File: src/rtl/spi_pkg.sv
// Shared types and constants for the SPI register sequencer.
// States, command-byte layout and default timing values.
package spi_pkg;

  typedef logic [2:0] state_t;

  localparam state_t S_IDLE  = 3'd0;
  localparam state_t S_SETUP = 3'd1;
  localparam state_t S_CMD   = 3'd2;
  localparam state_t S_DATA  = 3'd3;
  localparam state_t S_RESP  = 3'd4;
  localparam state_t S_GAP   = 3'd5;

  localparam int CMD_WR_BIT  = 7;
  localparam int CMD_ADDR_HI = 1;
  localparam int CMD_ADDR_LO = 0;

  localparam int unsigned SETUP_CYC_DEF   = 2;
  localparam int unsigned GAP_CYC_DEF     = 4;
  localparam int unsigned TIMEOUT_CYC_DEF = 1023;

  // Command byte: write flag on top, start register in the low bits.
  function automatic logic [7:0] cmd_byte(
    input logic       wr,
    input logic [1:0] addr
  );
    logic [7:0] b;
    b = '0;
    b[CMD_WR_BIT] = wr;
    b[CMD_ADDR_HI:CMD_ADDR_LO] = addr;
    return b;
  endfunction

endpackage

File: src/rtl/spi_rr_arb2.sv
// Two-way round-robin arbiter for the SPI register sequencer.
// Contended requests go to the index that did not win last.
module spi_rr_arb2 (
  input  logic       clk,
  input  logic       reset,
  input  logic [1:0] req,
  input  logic       advance,
  output logic [1:0] grant,
  output logic       last_grant
);

  // Pick a single winner from the current requests.
  always_comb begin
    grant = 2'b00;
    if (req == 2'b11)
      grant = last_grant ? 2'b01 : 2'b10;
    else if (req[0])
      grant = 2'b01;
    else if (req[1])
      grant = 2'b10;
  end

  // Remember the winner; reset value lets req0 win first.
  always_ff @(posedge clk or posedge reset) begin
    if (reset)
      last_grant <= 1'b1;
    else if (advance && (|req))
      last_grant <= grant[1];
  end

endmodule

File: src/rtl/spi_reg_sequencer.sv
// SPI register sequencer: arbitrates two requesters, runs cmd+data bytes.
// Optional per-byte m_done timeout under macro SPI_SEQ_TIMEOUT_EN.
module spi_reg_sequencer
  import spi_pkg::*;
#(
  parameter int unsigned SETUP_CYC   = SETUP_CYC_DEF,
  parameter int unsigned GAP_CYC     = GAP_CYC_DEF,
  parameter int unsigned TIMEOUT_CYC = TIMEOUT_CYC_DEF
) (
  input  logic        clk,
  input  logic        reset,
  input  logic        req0_valid,
  output logic        req0_ready,
  input  logic        req0_write,
  input  logic [1:0]  req0_addr,
  input  logic [1:0]  req0_len,
  input  logic [31:0] req0_wdata,
  input  logic        req1_valid,
  output logic        req1_ready,
  input  logic        req1_write,
  input  logic [1:0]  req1_addr,
  input  logic [1:0]  req1_len,
  input  logic [31:0] req1_wdata,
  output logic        rsp_valid,
  output logic        rsp_id,
  output logic [31:0] rsp_rdata,
  output logic        rsp_err,
  output logic        ss_n,
  output logic        m_start,
  output logic [7:0]  m_tx_data,
  input  logic        m_done,
  input  logic [7:0]  m_rx_data
);

  state_t      state;
  logic [15:0] cnt;
  logic [1:0]  k;
  logic [1:0]  nk;
  logic        wr;
  logic [1:0]  addr;
  logic [1:0]  len;
  logic [31:0] wdata;
  logic [31:0] rdata;
  logic        id;
  logic [1:0]  grant;
  logic        last_grant;
  logic        sel;

`ifdef SPI_SEQ_TIMEOUT_EN
  logic [15:0] tcnt;
  logic        err;
`endif

  assign nk  = k + 2'd1;
  assign sel = grant[1];

  spi_rr_arb2 u_arb (
    .clk        (clk),
    .reset      (reset),
    .req        ({req1_valid, req0_valid}),
    .advance    (state == S_IDLE),
    .grant      (grant),
    .last_grant (last_grant)
  );

`ifndef SPI_SEQ_TIMEOUT_EN
  assign rsp_err = 1'b0;
`endif

  // Main sequencer: grant, setup delay, byte loop, response, gap.
  always_ff @(posedge clk or posedge reset) begin
    if (reset) begin
      state      <= S_IDLE;
      cnt        <= '0;
      k          <= '0;
      wr         <= 1'b0;
      addr       <= '0;
      len        <= '0;
      wdata      <= '0;
      rdata      <= '0;
      id         <= 1'b0;
      ss_n       <= 1'b1;
      m_start    <= 1'b0;
      m_tx_data  <= '0;
      req0_ready <= 1'b0;
      req1_ready <= 1'b0;
      rsp_valid  <= 1'b0;
      rsp_id     <= 1'b0;
      rsp_rdata  <= '0;
`ifdef SPI_SEQ_TIMEOUT_EN
      tcnt       <= '0;
      err        <= 1'b0;
      rsp_err    <= 1'b0;
`endif
    end else begin
      m_start    <= 1'b0;
      req0_ready <= 1'b0;
      req1_ready <= 1'b0;
      rsp_valid  <= 1'b0;
      unique case (1'b1)
        state == S_IDLE: begin
          if (|grant) begin
            req0_ready <= grant[0];
            req1_ready <= grant[1];
            id    <= sel;
            wr    <= sel ? req1_write : req0_write;
            addr  <= sel ? req1_addr  : req0_addr;
            len   <= sel ? req1_len   : req0_len;
            wdata <= sel ? req1_wdata : req0_wdata;
            rdata <= '0;
            ss_n  <= 1'b0;
            cnt   <= '0;
`ifdef SPI_SEQ_TIMEOUT_EN
            err   <= 1'b0;
`endif
            state <= S_SETUP;
          end
        end
        state == S_SETUP: begin
          if (cnt >= 16'(SETUP_CYC - 1)) begin
            m_start   <= 1'b1;
            m_tx_data <= cmd_byte(wr, addr);
`ifdef SPI_SEQ_TIMEOUT_EN
            tcnt      <= '0;
`endif
            state     <= S_CMD;
          end else begin
            cnt <= cnt + 16'd1;
          end
        end
        state == S_CMD || state == S_DATA: begin
          if (m_done) begin
`ifdef SPI_SEQ_TIMEOUT_EN
            tcnt <= '0;
`endif
            if (state == S_CMD) begin
              k         <= '0;
              m_start   <= 1'b1;
              m_tx_data <= wr ? wdata[7:0] : 8'h00;
              state     <= S_DATA;
            end else begin
              if (!wr)
                rdata[{k, 3'b000} +: 8] <= m_rx_data;
              if (k == len) begin
                ss_n  <= 1'b1;
                state <= S_RESP;
              end else begin
                k         <= nk;
                m_start   <= 1'b1;
                m_tx_data <= wr ? wdata[{nk, 3'b000} +: 8] : 8'h00;
              end
            end
          end
`ifdef SPI_SEQ_TIMEOUT_EN
          else if (tcnt >= 16'(TIMEOUT_CYC - 1)) begin
            ss_n  <= 1'b1;
            err   <= 1'b1;
            rdata <= '0;
            state <= S_RESP;
          end else begin
            tcnt <= tcnt + 16'd1;
          end
`endif
        end
        state == S_RESP: begin
          rsp_valid <= 1'b1;
          rsp_id    <= id;
          rsp_rdata <= rdata;
`ifdef SPI_SEQ_TIMEOUT_EN
          rsp_err   <= err;
`endif
          cnt       <= '0;
          state     <= S_GAP;
        end
        state == S_GAP: begin
          if (cnt >= 16'(GAP_CYC - 1))
            state <= S_IDLE;
          else
            cnt <= cnt + 16'd1;
        end
        default: state <= S_IDLE;
      endcase
    end
  end

endmodule

File: config.mk
export PLATFORM = asap7
export DESIGN_NAME = spi_reg_sequencer
export DESIGN_NICKNAME = d
export VERILOG_FILES = /design/src/rtl/spi_pkg.sv /design/src/rtl/spi_rr_arb2.sv /design/src/rtl/spi_reg_sequencer.sv
export SDC_FILE = /design/constraint.sdc
export NUM_CORES = 1
export LEC_CHECK = 0
export BUFFER_PORTS_ARGS = -buffer_cell BUFx4_ASAP7_75t_R
export CAP_MARGIN = 10
export CORE_MARGIN = 0.75
export CORE_UTILIZATION = 23
export CORNER = BC
export CTS_BUF_LIST = BUFx4_ASAP7_75t_R BUFx8_ASAP7_75t_R
export DETAILED_ROUTE_END_ITERATION = 16
export SLEW_MARGIN = 20
export SYNTH_ARGS = -nofsm -noshare
export SYNTH_HDL_FRONTEND = slang
export SYNTH_HIERARCHICAL = 1
export SYNTH_MINIMUM_KEEP_SIZE = 0
export SYNTH_SLANG_ARGS = --single-unit
export TNS_END_PERCENT = 20
File: constraint.sdc
# times in ps, capacitances in fF
create_clock -name clk -period 535 [get_ports clk]
set_input_delay 53.5 -clock clk [delete_from_list [all_inputs] [get_ports clk]]
set_output_delay 53.5 -clock clk [all_outputs]
set_load 1 [all_outputs]
File: asap7_excerpts/config.mk
# From asap7/config.mk (excerpt)
# The design's config.mk overrides what is set with ?=.
export DONT_USE_CELLS          = *x1p*_ASAP7* *xp*_ASAP7*
export DONT_USE_CELLS          += SDF* ICG*
export MIN_ROUTING_LAYER       ?= M2
export MIN_CLK_ROUTING_LAYER   ?= M4
export MAX_ROUTING_LAYER       ?= M7
File: asap7_excerpts/tech.lef
# From asap7/lef/asap7_tech_1x_201209.lef (excerpt)
LAYER M2
  TYPE ROUTING ;
  DIRECTION HORIZONTAL ;
  WIDTH 0.018 ;
  PITCH 0.045 0.036 ;
END M2
LAYER M3
  TYPE ROUTING ;
  DIRECTION VERTICAL ;
  PITCH 0.036 ;
  WIDTH 0.018 ;
END M3
LAYER M4
  TYPE ROUTING ;
  DIRECTION HORIZONTAL ;
  PITCH 0.048 ;
  WIDTH 0.024 ;
END M4
LAYER M5
  TYPE ROUTING ;
  DIRECTION VERTICAL ;
  PITCH 0.048 ;
  WIDTH 0.024 ;
END M5
LAYER M6
  TYPE ROUTING ;
  DIRECTION HORIZONTAL ;
  PITCH 0.064 ;
  WIDTH 0.032 ;
END M6
LAYER M7
  TYPE ROUTING ;
  DIRECTION VERTICAL ;
  PITCH 0.064 ;
  WIDTH 0.032 ;
  TYPE ROUTING ;
  DIRECTION VERTICAL ;
END M7
# From asap7/lef/asap7sc7p5t_28_R_1x_220121a.lef (excerpt)
SITE asap7sc7p5t
  CLASS CORE ;
  SIZE 0.054 BY 0.270 ;
END asap7sc7p5t
File: asap7_excerpts/setRC.tcl
# From asap7/setRC.tcl (excerpt)
# Resistance in kohm and capacitance in fF, per um of wire. Final timing uses extracted values instead.
set_layer_rc -layer M2 -resistance 4.62311E-02 -capacitance 1.84542E-01
set_layer_rc -layer M3 -resistance 3.63251E-02 -capacitance 1.53955E-01
set_layer_rc -layer M4 -resistance 2.03083E-02 -capacitance 1.89434E-01
set_layer_rc -layer M5 -resistance 1.93005E-02 -capacitance 1.71593E-01
set_layer_rc -layer M6 -resistance 1.18619E-02 -capacitance 1.76146E-01
set_layer_rc -layer M7 -resistance 1.25311E-02 -capacitance 1.47030E-01
set_wire_rc -signal -resistance 3.23151E-02 -capacitance 1.73323E-01
set_wire_rc -clock -resistance 5.13971E-02 -capacitance 1.44549E-01
File: asap7_excerpts/cells.lib
/* Excerpt of the cell library that the flow read, with its values unchanged. It holds, for a
   selection of cell families, the type with the most total area after synthesis (run 1). It also
   covers part of the worst setup path after synthesis (run 1). Some of that path's arcs have their
   delay table, in full. All files have the units and conditions of the first. Other cells,
   attributes and tables are omitted. */
/* asap7/lib/NLDM/asap7sc7p5t_INVBUF_RVT_FF_nldm_220122.lib.gz */
library (asap7sc7p5t_INVBUF_RVT_FF_nldm_211120) {
  delay_model : table_lookup;
  capacitive_load_unit (1,ff);
  leakage_power_unit : "1pW";
  time_unit : "1ps";
  voltage_unit : "1V";
  nom_temperature : 0;
  nom_voltage : 0.77;
  operating_conditions (PVT_0P77V_0C) {
    process : 1;
    temperature : 0;
    voltage : 0.77;
  }
  lu_table_template (delay_template_7x7_x1) {
    variable_1 : input_net_transition;
    variable_2 : total_output_net_capacitance;
  }
  cell (BUFx2_ASAP7_75t_R) {
    area : 0.0729;
    pin (Y) {
      direction : output;
      function : "A";
      timing () {
        related_pin : "A";
        timing_sense : positive_unate;
        timing_type : combinational;
        cell_fall (delay_template_7x7_x1) {
          index_1 ("5, 10, 20, 40, 80, 160, 320");
          index_2 ("1.44, 2.88, 5.76, 11.52, 23.04, 46.08, 92.16");
          values ( \
            "13.3951, 15.6055, 19.421, 26.363, 39.8217, 66.6058, 120.096", \
            "15.033, 17.2451, 21.0313, 27.9712, 41.4448, 68.2199, 121.71", \
            "18.1586, 20.3794, 24.1683, 31.066, 44.5322, 71.325, 124.821", \
            "22.9131, 25.2633, 29.1814, 36.1697, 49.6531, 76.4239, 129.922", \
            "29.5341, 32.0679, 36.0939, 43.2757, 56.7233, 83.4518, 136.725", \
            "38.7051, 41.5085, 45.8997, 53.2235, 66.7106, 93.3994, 146.873", \
            "51.8613, 55.0698, 59.9474, 67.7138, 81.4166, 108.192, 161.789" \
          );
        }
      }
    }
    pin (A) {
      direction : input;
      capacitance : 0.577042;
    }
  }
  cell (INVx1_ASAP7_75t_R) {
    area : 0.04374;
    leakage_power () {
      value : 32.6162;
    }
    pin (Y) {
      direction : output;
      function : "!A";
    }
    pin (A) {
      direction : input;
      capacitance : 0.683716;
    }
  }
}
/* asap7/lib/NLDM/asap7sc7p5t_OA_RVT_FF_nldm_211120.lib.gz */
library (asap7sc7p5t_OA_RVT_FF_nldm_211120) {
  cell (OA211x2_ASAP7_75t_R) {
    area : 0.11664;
    leakage_power () {
      value : 109.87;
    }
    pin (Y) {
      direction : output;
      function : "(A1 * B * C) + (A2 * B * C)";
    }
    pin (A1) {
      direction : input;
      capacitance : 0.541166;
    }
    pin (A2) {
      direction : input;
      capacitance : 0.570419;
    }
    pin (B) {
      direction : input;
      capacitance : 0.437017;
    }
    pin (C) {
      direction : input;
      capacitance : 0.447261;
    }
  }
}
/* asap7/lib/NLDM/asap7sc7p5t_SIMPLE_RVT_FF_nldm_211120.lib.gz */
library (asap7sc7p5t_SIMPLE_RVT_FF_nldm_250407) {
  lu_table_template (delay_template_7x7) {
    variable_1 : input_net_transition;
    variable_2 : total_output_net_capacitance;
  }
  cell (NAND2x1_ASAP7_75t_R) {
    area : 0.08748;
    cell_leakage_power : 73.0228;
    leakage_power () {
      value : 73.0228;
    }
    pin (Y) {
      direction : output;
      function : "(!A) + (!B)";
    }
    pin (A) {
      direction : input;
      capacitance : 1.07898;
    }
    pin (B) {
      direction : input;
      capacitance : 1.08055;
    }
  }
  cell (NOR2x1_ASAP7_75t_R) {
    area : 0.08748;
    pin (Y) {
      direction : output;
      function : "(!A * !B)";
      timing () {
        related_pin : "B";
        timing_sense : negative_unate;
        timing_type : combinational;
        cell_rise (delay_template_7x7) {
          index_1 ("5, 10, 20, 40, 80, 160, 320");
          index_2 ("0.72, 1.44, 2.88, 5.76, 11.52, 23.04, 46.08");
          values ( \
            "5.97304, 7.93538, 11.7201, 19.1487, 33.8854, 63.3077, 122.093", \
            "7.35075, 9.4301, 13.2457, 20.7021, 35.4657, 64.9064, 123.721", \
            "9.11875, 11.9025, 16.3684, 23.8618, 38.6546, 68.128, 126.977", \
            "11.4874, 15.1058, 20.9371, 30.0901, 45.1159, 74.5354, 133.43", \
            "14.5919, 19.3293, 27.0275, 39.0425, 57.5385, 87.6138, 146.398", \
            "18.7822, 24.9336, 34.8863, 50.7146, 75.1764, 112.421, 172.605", \
            "24.3169, 32.3296, 45.2711, 65.9873, 98.0907, 147.468, 222.148" \
          );
        }
      }
    }
    pin (A) {
      direction : input;
      capacitance : 1.08944;
    }
    pin (B) {
      direction : input;
      capacitance : 1.10419;
    }
  }
}
/* asap7/lib/NLDM/asap7sc7p5t_SEQ_RVT_FF_nldm_220123.lib */
library (asap7sc7p5t_SEQ_RVT_FF_nldm_220123) {
  cell (DFFASRHQNx1_ASAP7_75t_R) {
    area : 0.37908;
    leakage_power () {
      value : 190.671;
    }
    pin (QN) {
      direction : output;
      function : "IQN";
    }
    pin (CLK) {
      direction : input;
      capacitance : 0.503152;
    }
    pin (D) {
      direction : input;
      capacitance : 0.623429;
    }
    pin (RESETN) {
      direction : input;
      capacitance : 0.802909;
    }
    pin (SETN) {
      direction : input;
      capacitance : 1.16446;
    }
    ff (IQN,IQNN) {
      clear : "!SETN";
      clocked_on : "CLK";
      next_state : "!D";
      preset : "!RESETN";
    }
  }
}
# --- Use of the excerpt's cells after synthesis (run 1) ---
synth_cells_by_type:
  columns: ["cell", "count", "area_um2"]
  rows:
  - ["DFFASRHQNx1", 138, 52.313]
  - ["NAND2x1", 88, 7.698]
  - ["OA211x2", 48, 5.599]
  - ["INVx1", 117, 5.118]
  - ["NOR2x1", 30, 2.624]
  - ["BUFx2", 32, 2.333]
  - ["other types (28)", 220, 24.290]
  - ["all cells", 673, 99.975]

# --- Cell delays on the worst setup path before layout (run 1) ---
# Ideal clock, no wire load.
synth_path_start:
  kind: "input-to-reg"
  port_arrival_ps: 53.5
synth_path_arcs:
  columns: ["cell", "pins", "edges", "in_slew_ps", "fanout", "load_cap_fF", "cell_delay_ps"]
  rows:
  - ["INVx1", "A to Y", "rise to fall", 0.0, 2, 1.89, 5.8]
  - ["OA21x2", "A2 to Y", "fall to fall", 9.9, 4, 2.30, 19.7]
  - ["OR2x2", "A to Y", "fall to fall", 10.7, 5, 3.98, 22.0]
  - ["OR3x1", "C to Y", "fall to fall", 14.3, 2, 1.26, 23.3]
  - ["AND3x1", "C to Y", "fall to fall", 11.4, 1, 0.58, 13.1]
  - ["BUFx2", "A to Y", "fall to fall", 5.6, 7, 6.89, 21.0]
  - ["BUFx2", "A to Y", "fall to fall", 20.0, 10, 11.02, 30.5]
  - ["NOR2x1", "B to Y", "fall to rise", 30.1, 1, 0.62, 9.9]
synth_path_end:
  arrival_ps: 198.8
  t_required_ps: 519.8
  slack_ps: 321.0

==> flow_metrics.py, run 1 <==
metrics = {
    "outcome": {
        "status": "completed",
    },
    "synthesis": {
        "synth_area_per_cell_um2": 0.1486,
        "synth.most_common_cell": "DFFASRHQNx1",
        "synth_area_um2": 99.98,
        "yosys.area.top_type_share_pct": 52.33,
        "synth_seq_cells": 138,
        "synth_area_leaders": "DFFASRHQNx1 52%, NAND2x1 7.7%, OA211x2 5.6%",
        "ys_types": 34,
        "synth_top_cell_by_area": "DFFASRHQNx1",
        "dominantRegCellSynth": "DFFASRHQNx1",
        "yosys-top-cells-count": "138 x DFFASRHQNx1, 117 x INVx1, 88 x NAND2x1, 54 x OA21x2, 48 x OA211x2",
        "async_flop_share_pct": 100.0,
        "yosys_warnings": 33,
        "netlist_instances": 673,
        "yosysSeqAreaShare_pct": 52.33,
    },
    "sta": {
        "skew_ps": 4.200,
        "rsz0062_at_grt": "no",
        "max-slew-margin-rel_pct": 12.92,
        "hold_viol_final": 0,
        "min_period_ps": 293.9,
        "fin_tns_setup_ps": 0,
        "fin_crit_sh_pct": 54.94,
        "setup-violations-final": 0,
        "max_freq_mhz": 3402,
        "slew_viol_final": 0,
        "worst_pin_slew_ps": 278.7,
    },
    "critical_path": {
        "setup.worst_path.class": "register to register",
        "path_cells": "XNOR2x1 > AND3x2 > OR2x6 > AND2x4 > INVx4 > OA211x2 > AO21x2",
        "cp.arrival_ps": 347,
        "path_buf_inv": 1,
        "crit_slowest_cell": "DFFASRHQNx1",
        "cp.required_ps": 588,
        "critPathCaptureType": "register",
        "cp_max_fo": 33,
        "start_kind": "register",
        "cp_top_family": "flip-flops",
        "cp_slowest_stage_delay_ps": 119,
    },
    "die": {
        "die_x_um": 22.35,
        "die_area_um2": 499.4,
        "core_um2": 426.6,
        "start_util_pct": 23.43,
        "ios": 134,
        "die_h_um": 22.35,
        "rows": 76,
    },
    "cts": {
        "root_buffer": "BUFx4",
        "clkSinkCount": 138,
        "cts_tree": "done",
        "cts_made_buffers": 17,
        "htree_levels": 4,
        "cts_buffer_depth": 2,
        "ctsResizeCount": 0,
        "clkLatencyLatePin_ps": 59,
        "clk_transition_reported_paths_ps": 13,
    },
    "run": {
        "maxCapViolations": 0,
    },
    "place": {
        "post-dp-hpwl_mm": 1.575,
        "dp_cells": 1058,
        "portBuffers": 132,
        "placed_cell_area_um2": 121.6,
        "gp_congestion": 0.5451,
    },
    "detailed_routing": {
        "post-route-drc-count": 0,
        "route.m3.wl_um": 948,
        "routedWlPerCell_um": 1.901,
        "ant_nets": 0,
        "wl_m4_um": 176,
        "first_pass_iters": 4,
        "viasPerCell": 6.148,
        "m2Wirelength_um": 895,
        "dr_total_vias": 6708,
        "drt_iter0_markers": 168,
        "routed_wl_mm": 2.074,
    },
    "layout": {
        "fill_cells": 1958,
        "layout-drive-gt1-share_pct": 31.84,
        "seqCellArea_um2": 52.31,
        "final_nets": 1013,
        "area_growth_pct": 25.99,
        "diodes": 0,
        "fin_cells": 1091,
        "fin_area_um2": 126.0,
        "multi_input_area_um2": 39.03,
    },
    "power": {
        "leakage_nw": 59.73,
        "power_density_mw_per_mm2": 14360,
        "vdd_drop_max_mv": 3.439,
    },
    "global_route": {
        "overflow": 0,
        "grt_pass1_vias": 6162,
        "grt_usage_pct": 5.142,
        "grt_pass1_wl_mm": 3.301,
        "grt_max_degree": 68,
    },
    "worst_hold_path": {
        "holdCritPathClass": "primary input to asynchronous set/reset pin",
    },
}
-- routing by layer --
layer / vias up / GRT usage [%] / share of wire [%]
M1: 2567 / - / -
M2: 3759 / 12.63 / 43
M3: 319 / 9.420 / 46
M4: 63 / 2.156 / 8.5
M5: 0 / 1.133 / 2.6
M6: 0 / 0 / 0
M7: - / 0 / 0
-- final cells by class --
type / instances / share of cell area, %
Inverter: 121 / 4.294
Clock buffer: 20 / 2.662
Tap cell: 152 / 3.519
Timing Repair Buffer: 138 / 11.47
Sequential cell: 138 / 41.53
Multi-Input combinational cell: 371 / 30.99
Tie cell: 139 / 4.827
Clock inverter: 12 / 0.7061
-- registers in the layout, summed over array words and instances, names as in the netlist, 2 cells and up --
| name | count |
|---|---|
| cnt | 16 |
| wdata | 32 |
| state | 3 |
| k | 2 |
| rdata | 32 |
| rsp_rdata | 32 |
| addr | 2 |
| m_tx_data | 8 |
| len | 2 |
-- path summary, 6_finish.rpt --
check	cells past startpoint	to	start	slack, ps
min	3	u_arb/last_grant$_DFFE_PP1P_	reset	10
max	7	m_tx_data[7]$_DFFE_PP0P_	k[0]$_DFFE_PP0P_	241
max reg2reg	7	m_tx_data[7]$_DFFE_PP0P_	k[0]$_DFFE_PP0P_	241
min in group clk	3	u_arb/last_grant$_DFFE_PP1P_	req0_valid	20
min reg2reg	1	cnt[12]$_DFFE_PP0P_	cnt[12]$_DFFE_PP0P_	40
max in group asynchronous	5	ss_n$_DFFE_PP1P_	reset	437
-- through the flow --
stage	hold slack (ps)	util [%]	total power [mW]	setup WS, ps
2_1_floorplan	37.14	-	1.315	125.2
3_3_place_gp	39.33	28.36	1.489	236.7
3_5_place_dp	39.47	28.51	1.497	232.4
4_1_cts	7.023	29.52	1.823	243.3
5_1_grt	7.559	29.52	1.881	230.0
6_report	10.42	29.52	1.809	241.1
-- report_power, final --
part / switching [mW] / internal (mW) / total [mW]
Sequential: 0.128 / 0.552 / 0.681
Combinational: 0.377 / 0.424 / 0.801
Clock: 0.155 / 0.171 / 0.327
-- cells by family after synthesis --
family                 Yosys count  share of synthesized area [%]
XOR/XNOR                         2                         0.3354
flip-flops                     138                          52.33
AND/OR/NAND/NOR                168                          15.25
buffers and inverters          161                          8.561
other                            3                         0.1313
AO/OA/AOI/OAI                  201                          23.39
-- cell usage in the layout (no fill, tap or decap), types with 2 or more instances in the layout --
master,n
DFFASRHQNx1,138
TIEHIx1,138
BUFx4,134
INVx1,116
NAND2x1,88
OA21x2,54
OA211x2,48
AOI21x1,42
OAI22x1,34
NOR2x1,29
BUFx8,18
AND3x1,16
AO21x1,12
AND2x2,10
INVx2,9
AND4x1,8
OR2x2,5
OAI21x1,4
OR3x1,3
NAND3x1,3
INVx3,3
INVx5,3
BUFx3,3
AO32x1,2
AND5x1,2
INVx4,2
AOI22x1,2
AO21x2,2
BUFx16f,2
-- tightest hold or removal path, cell delays in order --
cell and delay [ps]:
BUFx2 10, BUFx4 18, INVx1 7
-- what timing repair did --
item | 4_1_cts | 5_1_grt
hold buffers | 1 | 0
endpoints found under the hold margin | 5 | 0
setup buffers | 0 | 0
Power figures use the tool's default switching activity.
==> run 2, diff against run 1 <==
clock period = 257 ps   (was 535 ps; I/O delays follow)
==> run 2 against run 1 <==
Combinational power grew 130%; via count grew 6.5%; critical path type unchanged; clock power grew 110%; fmax grew 23%; core utilization grew 1.7 points; largest power group unchanged; largest cell class unchanged; setup slack lost 220 ps; final cell count grew 9.0%; die area is the same; sequential share of layout area shrank 2.3 points.
==> flow_metrics.py, run 2 (synthesis results as in run 1) <==
metrics = {
    "critical_path": {
        "path_cells": "OA21x2 > OR2x2 > AND2x2 > OA211x2 > BUFx2 > AOI21x1",
        "cp.required_ps": 300,
        "cp.arrival_ps": 281,
        "cp_top_family": "compound AO/OA/AOI/OAI gates",
        "cp.depth": 6,
        "start_kind": "register",
        "ff2ff_path_depth": 6,
        "path_buf_inv": 1,
        "critPathCaptureType": "register",
        "crit_slowest_cell": "DFFASRHQNx1",
        "cp_max_fo": 38,
        "setup.worst_path.class": "register to register",
        "cp_slowest_stage_delay_ps": 53,
    },
    "detailed_routing": {
        "dr_total_vias": 7146,
        "drt_iter0_markers": 145,
        "first_pass_iters": 4,
        "routedWlPerCell_um": 1.824,
        "wl_m4_um": 179,
        "routed_wl_mm": 2.169,
        "post-route-drc-count": 0,
        "m2Wirelength_um": 925,
        "viasPerCell": 6.010,
        "ant_nets": 0,
        "route.m3.wl_mm": 1.016,
    },
    "die": {
        "rows": 76,
        "ios": 134,
        "die_h_um": 22.35,
        "core_um2": 426.6,
        "start_util_pct": 23.43,
        "die_x_um": 22.35,
        "die_area_um2": 499.4,
    },
    "power": {
        "vdd_drop_max_mv": 9.088,
        "leakage_nw": 65.06,
        "switching_share_pct": 36.89,
        "p_clk_share_pct": 18.0,
        "pwr-share-seq_pct": 35.2,
        "p_comb_share_pct": 46.8,
        "power_density_mw_per_mm2": 29110,
        "power_switching_mw": 1.431,
        "intPower_mw": 2.448,
    },
    "cts": {
        "clkLatencyLatePin_ps": 60,
        "clkSinkCount": 138,
        "cts_made_buffers": 17,
        "htree_levels": 4,
        "ctsResizeCount": 0,
        "root_buffer": "BUFx4",
        "cts_tree": "done",
        "cts_setup_buffers": 0,
        "clk_transition_reported_paths_ps": 13,
        "cts_buffer_depth": 2,
    },
    "sta": {
        "setup-violations-final": 0,
        "worst_pin_slew_ps": 131.7,
        "fin_crit_sh_pct": 92.86,
        "skew_ps": 4.677,
        "max_freq_mhz": 4190,
        "slew_viol_final": 0,
        "hold_viol_final": 0,
        "min_period_ps": 238.6,
        "max-slew-margin-rel_pct": 58.85,
        "fin_tns_setup_ps": 0,
        "rsz0062_at_grt": "no",
    },
    "layout": {
        "fill_cells": 1929,
        "final_nets": 1111,
        "area_growth_pct": 33.27,
        "utilization_pct": 31.23,
        "top_regs": "rdata: 32 flops, rsp_rdata: 32 flops, wdata: 32 flops",
        "seqCellArea_um2": 52.31,
        "final_cell_mix": "138 x DFFASRHQNx1, 138 x TIEHIx1, 133 x BUFx4",
        "diodes": 0,
        "layout-drive-gt1-share_pct": 38.28,
        "multi_input_area_um2": 39.03,
    },
    "global_route": {
        "grt_max_degree": 76,
        "grt_usage_pct": 5.330,
        "grt_pass1_wl_mm": 3.443,
        "grt_pass1_vias": 6611,
        "overflow": 0,
    },
    "place": {
        "gp_congestion": 0.5390,
        "portBuffers": 132,
        "post-dp-hpwl_mm": 1.635,
    },
    "worst_hold_path": {
        "holdCritPathClass": "primary input to asynchronous set/reset pin",
    },
    "outcome": {
        "status": "completed",
    },
    "run": {
        "maxCapViolations": 0,
    },
}
## run 2: changes by cell type in the layout (fill, tap and decap cells not counted), sizes merged
cell / delta
BUF: +97
INV: +1
## run 2: per-stage QoR
stage	hold WS (ps)	total power, mW	cell area (um2)	instances	setup WS (ps)
6_report	4.402	3.879	133.2	1189	18.36
3_5_place_dp	32.10	3.140	122.4	1069	36.59
2_1_floorplan	9.864	2.732	105.9	809	49.95
4_1_cts	2.070	3.903	133.2	1189	20.55
5_1_grt	2.014	4.028	133.2	1189	10.82
3_3_place_gp	31.90	3.127	122.4	1069	39.71
## run 2: metal layers
metal  global-route usage [%]  up-vias  share of wire [%]
M7                          0        -                  0
M2                      12.98     3951                 43
M6                          0        0                  0
M4                      1.956       60                8.3
M5                      1.277        0                2.2
M3                      10.00      372                 47
M1                          -     2763                  -
## run 2: timing repair
item                       in CTS  in global routing
hold endpoints to repair       93                  0
setup endpoints to repair       0                  0
hold buffers                   88                  0
## run 2: path summary, 6_finish.rpt
check	start	slack [ps]	endpoint
worst max-delay path	u_arb/last_grant$_DFFE_PP1P_	18	wdata[6]$_DFFE_PP0P_
worst min-delay path	reset	4	u_arb/last_grant$_DFFE_PP1P_
worst max register to register	u_arb/last_grant$_DFFE_PP1P_	18	wdata[6]$_DFFE_PP0P_
worst min register to register	wdata[23]$_DFFE_PP0P_	40	wdata[23]$_DFFE_PP0P_
max in group asynchronous	reset	175	rsp_rdata[30]$_DFFE_PP0P_
min in group clk	req1_valid	7	req0_ready$_DFF_PP0_
## run 2: power groups by stage
stage / combinational, mW / sequential [mW] / clock [mW]
floorplan: 1.38 / 1.35 / 0
global placement: 1.74 / 1.38 / 0
detailed placement: 1.75 / 1.39 / 0
CTS: 1.83 / 1.37 / 0.706
global route: 1.91 / 1.38 / 0.733
finish: 1.82 / 1.36 / 0.699
## run 2: area by class of cell
cell class                 count  area share (%)
tap                          152           3.327
sequential                   138           39.26
multi-input combinational    371           29.30
clock inverter                13          0.8536
clock buffer                  19           2.440
inverter                     121           4.060
timing repair buffer         236           16.20
tie                          139           4.563
## run 2: worst reg2reg max path: stages, from the launching register on
cell and delay, ps:
DFFASRHQNx1 53, OA21x2 24, OR2x2 23, AND2x2 42, OA211x2 57, BUFx2 16
AOI21x1 8
==> run 3, diff against run 2 <==
CORE_UTILIZATION = 40   (was 23)
==> run 3 against run 2 <==
The run now ends with hold timing unresolved; worst hold slack worse by 4.7 ps; via count down 1.7%; setup slack worse by 6.7 ps; largest cell class unchanged.
==> flow_metrics.py, run 3 (synthesis results as in run 1) <==
metrics = {
    "outcome": {
        "violations": "hold timing",
        "status": "finished, violations left",
    },
    "place": {
        "dp_cells": 1032,
        "portBuffers": 132,
        "gp_congestion": 0.5326,
        "post-dp-hpwl_mm": 1.469,
        "preCtsSetupSlack_ps": 32.67,
        "placed_cell_area_um2": 121.2,
    },
    "layout": {
        "final_nets": 1110,
        "top_regs": "rdata: 32 flops, rsp_rdata: 32 flops, wdata: 32 flops",
        "utilization_pct": 53.34,
        "final_cell_mix": "138 x DFFASRHQNx1, 138 x TIEHIx1, 133 x BUFx4",
        "fin_cells": 1150,
        "diodes": 0,
        "area_growth_pct": 31.75,
        "layout-drive-gt1-share_pct": 38.10,
        "fin_area_um2": 131.7,
    },
    "sta": {
        "setup-violations-final": 0,
        "slew_viol_final": 0,
        "setup_ws_ps": 11.67,
        "rsz0062_at_grt": "no",
        "skew_ps": 4.407,
        "fin_crit_sh_pct": 95.46,
        "min_period_ps": 245.3,
        "fin_tns_setup_ps": 0,
        "worst_pin_slew_ps": 164.8,
        "max-slew-margin-rel_pct": 48.51,
        "whs_ps": -0.2646,
        "hold_viol_final": 1,
        "max_freq_mhz": 4076,
    },
    "power": {
        "finalPower_mw": 3.822,
        "power_density_mw_per_mm2": 29020,
        "vdd_drop_max_mv": 8.625,
        "leakage_nw": 64.63,
    },
    "detailed_routing": {
        "first_pass_iters": 4,
        "ant_nets": 0,
        "viasPerCell": 6.108,
        "routed_wl_mm": 1.978,
        "dr_total_vias": 7024,
        "drt_iter0_markers": 142,
        "routedWlPerCell_um": 1.720,
        "post-route-drc-count": 0,
    },
    "cts": {
        "cts_buffer_depth": 2,
        "clkSinkCount": 138,
        "clkLatencyLatePin_ps": 58,
        "cts_tree": "done",
        "cts_made_buffers": 17,
        "ctsResizeCount": 0,
        "root_buffer": "BUFx4",
        "htree_levels": 4,
        "clk_transition_reported_paths_ps": 13,
    },
    "run": {
        "maxCapViolations": 0,
    },
    "critical_path": {
        "r2r_end": "wdata[22]$_DFFE_PP0P_",
        "critPathCaptureType": "register",
        "setup.worst_path.class": "register to register",
        "cp_max_fo": 38,
        "r2r-start": "state[0]$_DFFE_PP0P_",
        "cp.arrival_ps": 287,
        "crit_slowest_cell": "DFFASRHQNx1",
        "cp.required_ps": 299,
        "path_cells": "BUFx3 > AND3x1 > AND2x2 > OA211x2 > BUFx2 > AOI21x1",
        "cp_slowest_stage_delay_ps": 54,
        "r2r_setup_slack_ps": 12,
        "start_kind": "register",
        "ff2ff_path_depth": 6,
    },
    "global_route": {
        "grt_pass1_wl_mm": 3.291,
        "overflow": 0,
        "grt_max_degree": 76,
        "grt_pass1_vias": 6792,
        "grt_usage_pct": 8.448,
    },
    "die": {
        "die_area_um2": 299.6,
        "die_h_um": 17.31,
        "core_um2": 246.9,
        "rows": 58,
        "die_x_um": 17.31,
        "start_util_pct": 40.49,
        "ios": 134,
    },
    "worst_hold_path": {
        "holdCritPathClass": "primary input to asynchronous set/reset pin",
    },
}
==> run 3: cell count changes in the layout (fill, tap and decap cells not counted), sizes merged <==
| cell | before | now |
|---|---|---|
| BUF | 255 | 254 |
| INV | 134 | 132 |
==> run 3: report_power, final <==
part,switching [mW],internal [mW]
sequential,0.221,1.15
clock,0.319,0.349
combinational,0.851,0.932
total,1.39,2.43
==> run 3: metal layers <==
layer | global-route usage (%) | wire length (um)
M7 | 0 | 0
M6 | 0 | 0
M5 | 2.281 | 60
M4 | 2.277 | 126
M3 | 16.72 | 980
M2 | 20.28 | 811
==> run 3: area by class of cell <==
class	instances	area [um2]
Fill cell	1386	115.2
Sequential cell	138	52.31
Multi-Input combinational cell	371	39.03
Timing Repair Buffer	235	21.37
Tie cell	139	6.080
Inverter	121	5.409
Tap cell	116	3.383
Clock buffer	19	3.251
Clock inverter	11	0.8748
==> run 3: how the worst max path moves through the flow <==
stage | from | endpoint | slack, ps | cells past startpoint
3_5_place_dp | state[0]$_DFFE_PP0P_ | wdata[20]$_DFFE_PP0P_ | 33 | 5
5_1_grt | state[0]$_DFFE_PP0P_ | wdata[22]$_DFFE_PP0P_ | 4 | 6
4_1_cts | state[0]$_DFFE_PP0P_ | wdata[20]$_DFFE_PP0P_ | 17 | 6
3_3_place_gp | state[0]$_DFFE_PP0P_ | wdata[19]$_DFFE_PP0P_ | 35 | 5
2_1_floorplan | u_arb/last_grant$_DFFE_PP1P_ | cnt[10]$_DFFE_PP0P_ | 50 | 7
6_report | state[0]$_DFFE_PP0P_ | wdata[22]$_DFFE_PP0P_ | 12 | 6
==> run 3: what timing repair did <==
action / in CTS / in global routing
hold buffers: 88 / 0
setup endpoints to repair: 0 / 0
endpoints found under the hold margin: 83 / 0
setup buffers: 0 / 0
==> run 3: worst max-delay path, delay by kind of cell, from the launching register on <==
family / cells / cell delay (ps)
compound gates: 2 / 55
buf+inv: 2 / 41
flops: 1 / 54
simple gates: 2 / 66
